===== src/rtl/ras_ctrl.sv =====
// Return-address stack for fetch-stage jalr prediction.
// Circular stack with saturating occupancy and one-deep undo of the most
// recent push/pop when the instruction that caused it is flushed.
module ras_ctrl #(
  parameter int DEPTH = 8
) (
  input  logic                       clk,
  input  logic                       rst,
  input  logic                       stall,
  input  logic                       push,
  input  logic [31:0]                push_addr,
  input  logic                       pop,
  input  logic                       rollback_push,
  input  logic                       rollback_pop,
  output logic [31:0]                top_addr,
  output logic                       top_valid,
  output logic [$clog2(DEPTH+1)-1:0] count,
  output logic                       overflow,
  output logic                       underflow
);

  localparam int PTR_W = $clog2(DEPTH);
  localparam int CNT_W = $clog2(DEPTH + 1);
  localparam logic [CNT_W-1:0] FULL_CNT = CNT_W'(DEPTH);

  logic [31:0]      mem_reg [DEPTH];
  logic [PTR_W-1:0] tp_reg, tp_next;
  logic [CNT_W-1:0] count_reg, count_next;
  logic [31:0]      shadow_reg, shadow_next;
  logic             overflow_reg, overflow_next;
  logic             underflow_reg, underflow_next;

  logic             wr_en;
  logic [PTR_W-1:0] wr_idx;
  logic [31:0]      wr_data;
  logic [DEPTH-1:0] wr_sel;

  logic [PTR_W-1:0] tp_inc, tp_dec;
  logic             empty, full;

  assign tp_inc = tp_reg + 1'b1;
  assign tp_dec = tp_reg - 1'b1;
  assign empty  = (count_reg == '0);
  assign full   = (count_reg == FULL_CNT);

  // Next-state decode: rollback outranks push/pop, stall only gates push/pop.
  always_comb begin
    tp_next        = tp_reg;
    count_next     = count_reg;
    shadow_next    = shadow_reg;
    overflow_next  = 1'b0;
    underflow_next = 1'b0;
    wr_en          = 1'b0;
    wr_idx         = tp_reg;
    wr_data        = push_addr;

    if (rollback_push && rollback_pop) begin
      // Undo a push+pop: restore the entry that was replaced in place.
      wr_en   = 1'b1;
      wr_idx  = tp_reg;
      wr_data = shadow_reg;
    end else if (rollback_push) begin
      if (!empty) begin
        tp_next    = tp_dec;
        count_next = count_reg - 1'b1;
      end
    end else if (rollback_pop) begin
      // Re-push the last popped address; saturates silently when full.
      wr_en   = 1'b1;
      wr_idx  = tp_inc;
      wr_data = shadow_reg;
      tp_next = tp_inc;
      if (!full) begin
        count_next = count_reg + 1'b1;
      end
    end else if (!stall) begin
      if (push && pop && !empty) begin
        // Return-and-call: swap the top entry, remembering the old one.
        shadow_next = mem_reg[tp_reg];
        wr_en       = 1'b1;
        wr_idx      = tp_reg;
      end else if (push) begin
        // Plain push, or push+pop on an empty stack (which also underflows).
        wr_en          = 1'b1;
        wr_idx         = tp_inc;
        tp_next        = tp_inc;
        underflow_next = pop;
        if (full) begin
          overflow_next = 1'b1;
        end else begin
          count_next = count_reg + 1'b1;
        end
      end else if (pop) begin
        if (empty) begin
          underflow_next = 1'b1;
        end else begin
          shadow_next = mem_reg[tp_reg];
          tp_next     = tp_dec;
          count_next  = count_reg - 1'b1;
        end
      end
    end
  end

  // One-hot write select per stack entry.
  for (genvar gi = 0; gi < DEPTH; gi++) begin : g_wr_sel
    assign wr_sel[gi] = wr_en && (wr_idx == PTR_W'(gi));
  end

  // Stack storage; cleared on reset so an empty stack reads as zero.
  always_ff @(posedge clk) begin
    for (int i = 0; i < DEPTH; i++) begin
      if (rst) begin
        mem_reg[i] <= '0;
      end else if (wr_sel[i]) begin
        mem_reg[i] <= wr_data;
      end
    end
  end

  // Pointer, occupancy, undo shadow and event pulse registers.
  always_ff @(posedge clk) begin
    if (rst) begin
      tp_reg        <= '0;
      count_reg     <= '0;
      shadow_reg    <= '0;
      overflow_reg  <= 1'b0;
      underflow_reg <= 1'b0;
    end else begin
      tp_reg        <= tp_next;
      count_reg     <= count_next;
      shadow_reg    <= shadow_next;
      overflow_reg  <= overflow_next;
      underflow_reg <= underflow_next;
    end
  end

  assign top_addr  = mem_reg[tp_reg];
  assign top_valid = !empty;
  assign count     = count_reg;
  assign overflow  = overflow_reg;
  assign underflow = underflow_reg;

endmodule


===== config.mk =====
export PLATFORM = ihp-sg13g2
export DESIGN_NAME = ras_ctrl
export DESIGN_NICKNAME = d
export VERILOG_FILES = /design/src/rtl/ras_ctrl.sv
export SDC_FILE = /design/constraint.sdc
export NUM_CORES = 1
export LEC_CHECK = 0
export ABC_AREA = 1
export BUFFER_PORTS_ARGS = -buffer_cell sg13g2_buf_2
export CAP_MARGIN = 0
export CORE_UTILIZATION = 61
export CTS_CLUSTER_DIAMETER = 200
export CTS_CLUSTER_SIZE = 7
export DETAILED_ROUTE_END_ITERATION = 16
export PLACE_DENSITY = 0.82
export SKIP_LAST_GASP = 1
export SLEW_MARGIN = 20
export SYNTH_ARGS = -nofsm -noshare
export SYNTH_HDL_FRONTEND = slang
export SYNTH_SLANG_ARGS = --single-unit

===== constraint.sdc =====
create_clock -name clk -period 1.8 [get_ports clk]
set_clock_uncertainty 0.15 [all_clocks]
set_input_delay 0.09 -clock clk [delete_from_list [all_inputs] [get_ports clk]]
set_output_delay 0.09 -clock clk [all_outputs]
set_load 0.01 [all_outputs]

## Word level (Yosys, flattened, before mapping)

Memory sizes are Yosys's and may differ from the RTL's. A register that Yosys moved wholly into a read port is not among the register bits.
Cells that the tools add are included.

- Register bits: 41
- Latch bits: 0
- Bits in writable memories: 256
- Bits in read-only memories: 0
- Input port bits: 39
- Output and inout bits: 39
- Word-level logic and storage cells: 129
- Memories kept: 1

- $add $sub $neg: 4
- Multipliers: 0
- Div/mod/pow operators: 0
- Magnitude comparators: 0
- Eq/ne operators: 12
- Shifts and indexed selects: 0
- Multiplexer cells: 74
- Bitwise gates (word level): 13
- Reductions and logical operators: 20

Memories:

| memory | words | width | read ports | clocked after Yosys merged registers in | wr ports | line | RTL |
|---|---|---|---|---|---|---|---|
| mem_reg | 8 | 32 | 1 | 1 | 8 | 26 | `logic [31:0] mem_reg [DEPTH];` |

Operators by type and width:

| cell | number |
|---|---|
| 32-bit 2-to-1 mux | 15 |
| 3-bit 2-to-1 mux | 15 |
| 1-bit 2-to-1 mux | 36 |
| 4-bit 2-to-1 mux | 8 |
| 3-bit == test, second input constant | 4 |
| 1-bit logical AND | 11 |
| 1-bit bitwise OR | 8 |
| 7-bit AND reduction | 1 |
| 7-bit OR reduction | 1 |
| 3-bit by 2-bit == test with 1-bit output, second input constant | 2 |
| 6-bit OR reduction | 1 |
| 1-bit inverter | 5 |
| 4-bit by 1-bit adder with 4-bit output, second input constant | 1 |
| 4-bit == test, second input constant | 1 |
| 4-bit logical NOT | 1 |
| 2-bit by 1-bit inequality test with 1-bit output, second input constant | 2 |
| 4-bit AND reduction | 1 |
| 4-bit nonzero test | 1 |
| 4-bit by 1-bit subtractor with 4-bit output, second input constant | 1 |
| 3-bit by 1-bit adder with 3-bit output, second input constant | 1 |
| 3-bit by 1-bit == test with 1-bit output, second input constant | 1 |
| 3-bit logical NOT | 1 |
| 3-bit by 1-bit inequality test with 1-bit output, second input constant | 1 |
| 3-bit inequality test, second input constant | 1 |
| 3 further kinds | 3 |

## Logic depth before layout (Yosys ltp)

Gate-level depths: netlist of run 1.

- Depth after elaboration: 14
- Mapped depth: 17
- Mapped depth without buffers: 13

## Least setup slack after synthesis of run 1

OpenSTA, ideal clock, no wires.

- Path kind: register to register
- Start point: register count_reg[0] (netlist: count[0])
- End point: memory mem_reg[7][10]
- Setup time: 0.117 ns
- Data arrival time: 1.372 ns
- Data required time: 1.533 ns
- Slack: 0.161 ns
- Cell stages (with the launch flop): 18
- Buffers on the path: 4
- Cells stage by stage: dfrbpq_1 -> nor2_2 -> nand3_1 -> buf_2 -> nand2_2 -> nand2_2 -> nand2_2 -> nand2_2 -> xnor2_1 -> inv_2 -> nor2_1 -> buf_4 -> nand2_2 -> buf_8 -> inv_4 -> buf_4 -> nand2_1 -> nand2_1

RTL lines:

| element | line | RTL |
|---|---|---|
| start: declaration | 28 | `logic [CNT_W-1:0] count_reg, count_next;` |
| start signal: assignment | 131 | `count_reg <= count_next;` |
| end: declaration | 26 |  |

==> results of run 1 <==
how the worst max path moves through the flow:
stage / to / slack, ns
5_1_grt: mem_reg[4][11]$_SDFFCE_PN0P_ / -0.11
2_1_floorplan: mem_reg[7][10]$_SDFFCE_PN0P_ / 0.16
4_1_cts: mem_reg[6][6]$_SDFFCE_PN0P_ / -0.001
6_report: mem_reg[5][2]$_SDFFCE_PN0P_ / 0.02
3_5_place_dp: mem_reg[0][30]$_SDFFCE_PN0P_ / -0.04
3_3_place_gp: mem_reg[6][30]$_SDFFCE_PN0P_ / 0.06
critical path, stage by stage (launching register included):
cell	delay, ns
dfrbpq_1	0.18
nor2_2	0.06
nand3_1	0.13
nand2_2	0.06
nand2_2	0.06
nand2_2	0.06
nand2_2	0.07
xnor2_1	0.08
buf_2	0.11
inv_2	0.04
nor2_2	0.07
buf_8	0.11
nand2_2	0.12
buf_8	0.14
buf_8	0.10
nand3_1	0.04
nand2_1	0.06
cell usage after synthesis, types with 2 or more instances:
master,number
mux2_1,32
nand2b_1,64
nor2_1,80
nor2b_1,34
buf_2,18
inv_4,5
inv_1,111
nor3_1,7
nor2_2,2
a21oi_1,106
nand2_1,466
dfrbpq_1,300
buf_1,128
xnor2_1,2
buf_8,11
nand3_1,391
o21ai_1,166
inv_2,4
nand2_2,11
buf_4,33
stage by stage:
step | utilization | hold WS [ns] | worst slack (ns) | std cells
floorplan | - | 0.0317 | 0.161 | 2277
global placement | 0.689 | 0.117 | 0.0635 | 2426
detailed placement | 0.689 | 0.126 | -0.0385 | 2427
CTS | 0.746 | 0.00668 | -0.00106 | 2500
global route | 0.772 | 0.00983 | -0.105 | 2525
finish | 0.772 | 0.0266 | 0.0250 | 2525
cells in the final DEF, fill, tap and decap left out, drive strengths merged, types with 2 or more instances in the layout:
master	instances
nand3	391
tiehi	300
o21ai	166
a21oi	106
dfrbpq	300
mux2	32
xnor2	2
inv	122
dlygate4sd3	6
nor2	82
nor3	7
nand2	477
nand2b	64
buf	431
nor2b	35
area by class of cell:
type                            count  area, um^2  share of cell area
Tie cell                          300        2180              0.0602
Clock inverter                      1        5.44            0.000150
Sequential cell                   300       14700               0.406
Multi-Input combinational cell   1366       11900               0.328
Clock buffer                       57        2390              0.0661
Timing Repair Buffer              380        4290               0.119
Inverter                          121         744              0.0206
layer usage:
layer,part of all wire,wire length [um],track usage,vias up
Metal4,0.063,4170,0.00304,5
Metal1,-,-,-,7491
Metal3,0.41,27200,0.193,690
Metal2,0.52,34400,0.331,7099
Metal5,0.00096,63,0,-
power breakdown:
part	total, uW	internal (uW)	switching [uW]
clock	6310	4220	2090
combinational	2290	889	1400
sequential	9390	9310	85.1
total	18000	14400	3580
logic make-up after synthesis:
family | count (synthesis) | synth area share
compound gates | 274 | 0.0860
xor+xnor | 2 | 0.00100
buf+inv | 311 | 0.0875
flops | 300 | 0.507
mux | 32 | 0.0200
other cells | 1 | 0.000250
simple gates | 1058 | 0.298
repair_timing:
item / 4_1_cts / 5_1_grt
pin swaps: 3 / 10
cloned: 0 / 0
hold buffers: 6 / 0
setup buffers: 9 / 27
setup endpoints to repair: 128 / 287
gates resized for setup: 29 / 188
hold endpoints to repair: 9 / 0
==> results.py, run 1 <==
metrics = {
    "global_route": {
        "antenna_found_initial": 0,
        "grt_pass1_wl_mm": 99.0,
        "grt_use_total": 0.128,
        "grt_pass1_vias": 14400,
        "grt_overflow_total": 0,
        "grt_max_degree": 9,
    },
    "setup_path": {
        "rrSetupSlack_ns": 0.02,
        "timing.rr.end": "mem_reg[5][2]$_SDFFCE_PN0P_",
        "r2r_start": "count[0]$_SDFFE_PP0P_",
        "r2r.worst_path.cells": 16,
        "startpoint": "count[0]$_SDFFE_PP0P_",
        "worst_ep_arrival_time_ns": 1.82,
        "crit_required_ns": 1.84,
        "cp-end-kind": "flip-flop",
        "worstSetupStartpointType": "flip-flop",
        "worstPathMaxFanout": 8,
        "worstSetupPathType": "flip-flop to flip-flop",
    },
    "run_status": {
        "status": "completed",
    },
    "cts": {
        "cts.clk_slew.worst_paths_ns": 0.03,
        "cts_buffers": 52,
        "clockBufferDepth": 3,
        "root_buffer": "buf_8",
        "clk_latency_ns": 0.32,
        "h-tree-depth": 3,
        "cts_tree": "built",
        "cts.sinks": 300,
    },
    "placed_design": {
        "gp_congestion": 0.511,
        "dp_hpwl_mm": 46.0,
        "dpl-instance-area_um2": 32300,
        "io_buffers": 77,
    },
    "floorplanning": {
        "taps": 0,
        "ios": 78,
        "die_w_um": 253,
        "dieArea_um2": 64000,
        "core_um2": 46800,
        "die_y_um": 253,
        "rows": 57,
        "initial_core_util": 0.619,
    },
    "synthesis": {
        "synth-main-ff-cell": "dfrbpq_1",
        "ys_seq_elements": 300,
        "yosys_warnings": 1,
        "synth-seq-area-share": 0.507,
        "synth.distinct_cells": 27,
        "postSynthCellCount": 1978,
        "syn_area_um2": 29000,
        "avgSynthCellArea_um2": 14.7,
        "synth_area_leaders": "dfrbpq_1 (51%), nand3_1 (12%), nand2_1 (12%)",
        "synth_top_area_share": 0.507,
        "yosysTopAreaCell": "dfrbpq_1",
    },
    "drt": {
        "wire_per_inst_um": 26.1,
        "drt_iter0_markers": 1065,
        "num_vias": 15300,
        "route.detailed.drc": 0,
        "vias_per_cell": 6.05,
        "first_pass_iters": 4,
        "drt_wl_total_mm": 65.8,
        "final_antenna_net_count": 0,
    },
    "timing": {
        "setup_viol": 0,
        "drv_slew": 0,
        "final-hold-violation-count": 0,
        "fmax_mhz": 563,
        "min_period_ns": 1.78,
        "worstMarginPinSlew_ns": 0.333,
        "drv_fanout": 0,
        "rsz0062_at_grt": "true",
        "setup_tns_ns": 0,
        "relSlewSlack": 0.867,
        "fin_crit_sh": 0.986,
    },
    "final_layout": {
        "fin_area_um2": 36200,
        "layout-drive-gt1-share": 0.133,
        "fillCellCount": 1917,
        "syn_to_final_growth_pct": 24.8,
        "antennaDiodeCount": 0,
        "nets": 2560,
        "largest_register_ffs": 256,
    },
    "power_and_ir_drop": {
        "power_uw": 18000,
        "power.density_nw_per_um2": 498,
        "power.leakage_uw": 0.936,
        "ir_drop_v": 0.0225,
    },
    "run": {
        "drv_cap": 0,
    },
    "worst_hold_path": {
        "hold_end": "mem_reg[0][26]$_SDFFCE_PN0P_",
        "hold_path_depth": 4,
        "min_from": "push_addr[26]",
        "hp-class": "primary input to flip-flop",
    },
}
Note: power is estimated with default switching activity, not from simulation.
==> inputs of run 2 (changes only) <==
==> constraint.sdc (replaced) <==
create_clock -name clk -period 1.8 [get_ports clk]
set_clock_uncertainty 0.15 [all_clocks]
set_input_delay 0.36 -clock clk [delete_from_list [all_inputs] [get_ports clk]]
set_output_delay 0.36 -clock clk [all_outputs]
set_load 0.01 [all_outputs]
==> run 2 against run 1 <==
  * The run now ends with negative setup slack unresolved
  * Global-route usage is 0.70 points higher
  * Sequential cell count stayed put
  * Clock power is 2% higher
  * Sequential share of layout area is 3.7 points lower
  * Setup slack worse by 0.19 ns
  * Register-to-register slack worse by 0.19 ns
  * Worst hold slack better by 0.038 ns
  * Non-clock buffer count is 93 higher
  * Critical path depth is 1 higher
  * Routed wire length is 28% higher
  * Critical path type unchanged
  * Critical endpoint is now mem_reg[2][19]$_SDFFCE_PN0P_
  * Highest routed layer unchanged
==> results.py, run 2 (synthesis gave the netlist of run 1 again) <==
metrics = {
    "floorplanning": {
        "initial_core_util": 0.619,
        "taps": 0,
        "rows": 57,
        "ios": 78,
        "dieArea_um2": 64000,
        "die_w_um": 253,
        "die_y_um": 253,
        "core_um2": 46800,
    },
    "placed_design": {
        "gp_congestion": 0.506,
        "preCtsSetupSlack_ns": -0.133,
        "dp_hpwl_mm": 46.8,
        "numPlacedInstances": 2456,
        "io_buffers": 77,
    },
    "worst_hold_path": {
        "min_from": "rst",
        "hold_path_depth": 2,
        "hp-class": "primary input to flip-flop",
    },
    "drt": {
        "drt_wl_total_mm": 84.3,
        "final_antenna_net_count": 0,
        "drt_iter0_markers": 1841,
        "route.detailed.drc": 0,
        "vias_per_cell": 6.67,
        "num_vias": 17500,
        "first_pass_iters": 5,
        "wire_per_inst_um": 32.2,
    },
    "setup_path": {
        "cpPeakStageDelay_ns": 0.18,
        "crit_family": "simple AND/OR/NAND/NOR gates",
        "crit_top_cell": "nand2_2",
        "path_buf_inv": 5,
        "startpoint": "count[0]$_SDFFE_PP0P_",
        "worstSetupPathType": "flip-flop to flip-flop",
        "worstSetupStartpointType": "flip-flop",
        "crit_required_ns": 1.84,
        "worstPathMaxFanout": 4,
        "r2r.worst_path.cells": 17,
        "worst_ep_arrival_time_ns": 2.01,
        "cp-end-kind": "flip-flop",
        "r2r_start": "count[0]$_SDFFE_PP0P_",
        "crit_slowest_cell": "dfrbpq_2",
        "cp_cell_sequence": "nor2_2, nand3_1, nand2_2, nand2_2, nand2_2, buf_2, nand3_1, nand2_1, nand2_2, nor2b_2, buf_8, nand2_2, buf_8, buf_8, buf_8, nand3_1, nand2_1",
        "critical_path_depth": 17,
    },
    "global_route": {
        "grt_max_degree": 9,
        "grt_use_total": 0.135,
        "grt_pass1_wl_mm": 104,
        "antenna_found_initial": 0,
        "grt_overflow_total": 0,
        "grt_pass1_vias": 15000,
    },
    "timing": {
        "drv_slew": 0,
        "setup_viol": 248,
        "worstMarginPinSlew_ns": 0.393,
        "fin_crit_sh": 1.09,
        "timing.hold.ws_ns": 0.0650,
        "fmax_mhz": 508,
        "min_period_ns": 1.97,
        "relSlewSlack": 0.843,
        "worst_slack_ns": -0.168,
        "final-hold-violation-count": 0,
        "drv_fanout": 0,
        "rsz0062_at_grt": "true",
    },
    "final_layout": {
        "antennaDiodeCount": 0,
        "largest_register_ffs": 256,
        "layout-drive-gt1-share": 0.216,
        "syn_to_final_growth_pct": 37.5,
        "post-route-util": 0.851,
        "final_common_cell": "nand3_1",
        "layout_common_cells": "nand3_1 (391), nand2_1 (351), tiehi (300), dfrbpq_1 (295), buf_1 (189)",
        "nets": 2653,
        "final_cells": 2618,
    },
    "power_and_ir_drop": {
        "p_clk_frac": 0.337,
        "p_sw_uw": 4100,
        "p_int_uw": 15000,
        "power.density_nw_per_um2": 479,
        "ir_drop_v": 0.00823,
        "combPwrFrac": 0.170,
        "power.leakage_uw": 0.862,
        "switching_share": 0.215,
        "p_seq_frac": 0.493,
    },
    "run_status": {
        "status": "finished, violations left",
        "violations": "negative setup slack",
    },
    "cts": {
        "cts_tree": "built",
        "cts.clk_slew.worst_paths_ns": 0.03,
        "root_buffer": "buf_8",
        "h-tree-depth": 3,
        "clockBufferDepth": 3,
        "cts_buffers": 52,
        "cts.sinks": 300,
        "clk_latency_ns": 0.33,
        "holdBufCountCts": 0,
    },
    "run": {
        "drv_cap": 0,
    },
}
## run 2: changes by cell type in the layout (fill, tap and decap cells not counted), moves of 12 or more
cell     previous run  this run
nand2_1           459       351
buf_4              33        21
buf_16             48       105
buf_1             153       189
a21oi_1           105        70
buf_8              71        89
a21oi_2             1        36
nand2_2            18       126
## run 2: path summary, 6_finish.rpt
| path | endpoint | slack, ns |
|---|---|---|
| setup / recovery | mem_reg[2][19]$_SDFFCE_PN0P_ | -0.17 |
| hold / removal | count[0]$_SDFFE_PP0P_ | 0.06 |
| setup reg to reg | mem_reg[2][19]$_SDFFCE_PN0P_ | -0.17 |
| hold reg to reg | mem_reg[3][24]$_SDFFCE_PN0P_ | 0.14 |
## run 2: repair_timing
item,in CTS,in global routing
setup buffers,51,66
pin swaps,38,131
resized for setup,152,322
setup endpoints to repair,115,318
## run 2: power groups by stage
stage / clock network, uW / logic (uW) / registers, uW
final: 6440 / 3240 / 9400
after floorplan: 0 / 1280 / 9430
after detailed placement: 0 / 2100 / 9460
after global placement: 0 / 2050 / 9450
after global routing: 6630 / 3440 / 9410
after CTS: 6310 / 2560 / 9380
## run 2: metrics by stage
| step | total power [uW] | setup TNS (ns) | cell area (um^2) |
|---|---|---|---|
| 2_1_floorplan | 10700 | 0 | 31200 |
| 3_3_place_gp | 11500 | -2.02 | 33200 |
| 3_5_place_dp | 11600 | -13.13 | 33200 |
| 4_1_cts | 18200 | -1.19 | 37000 |
| 5_1_grt | 19500 | -37.52 | 39900 |
| 6_report | 19100 | -12.36 | 39900 |
## run 2: area by class of cell
class	count	area, um^2
tie cells	300	2180
inverters	121	780
clock inverters	1	5.44
repair buffers	473	7290
multi-input cells	1366	12500
clock buffers	57	2390
flip-flops and latches	300	14700
fillers	1350	7000
## run 2: metal layers
metal | up-vias | global-route usage | wire length (um)
Metal5 | - | 0 | 85
Metal4 | 20 | 0.00560 | 11100
Metal3 | 1612 | 0.203 | 32800
Metal2 | 8157 | 0.347 | 40200
Metal1 | 7686 | - | -
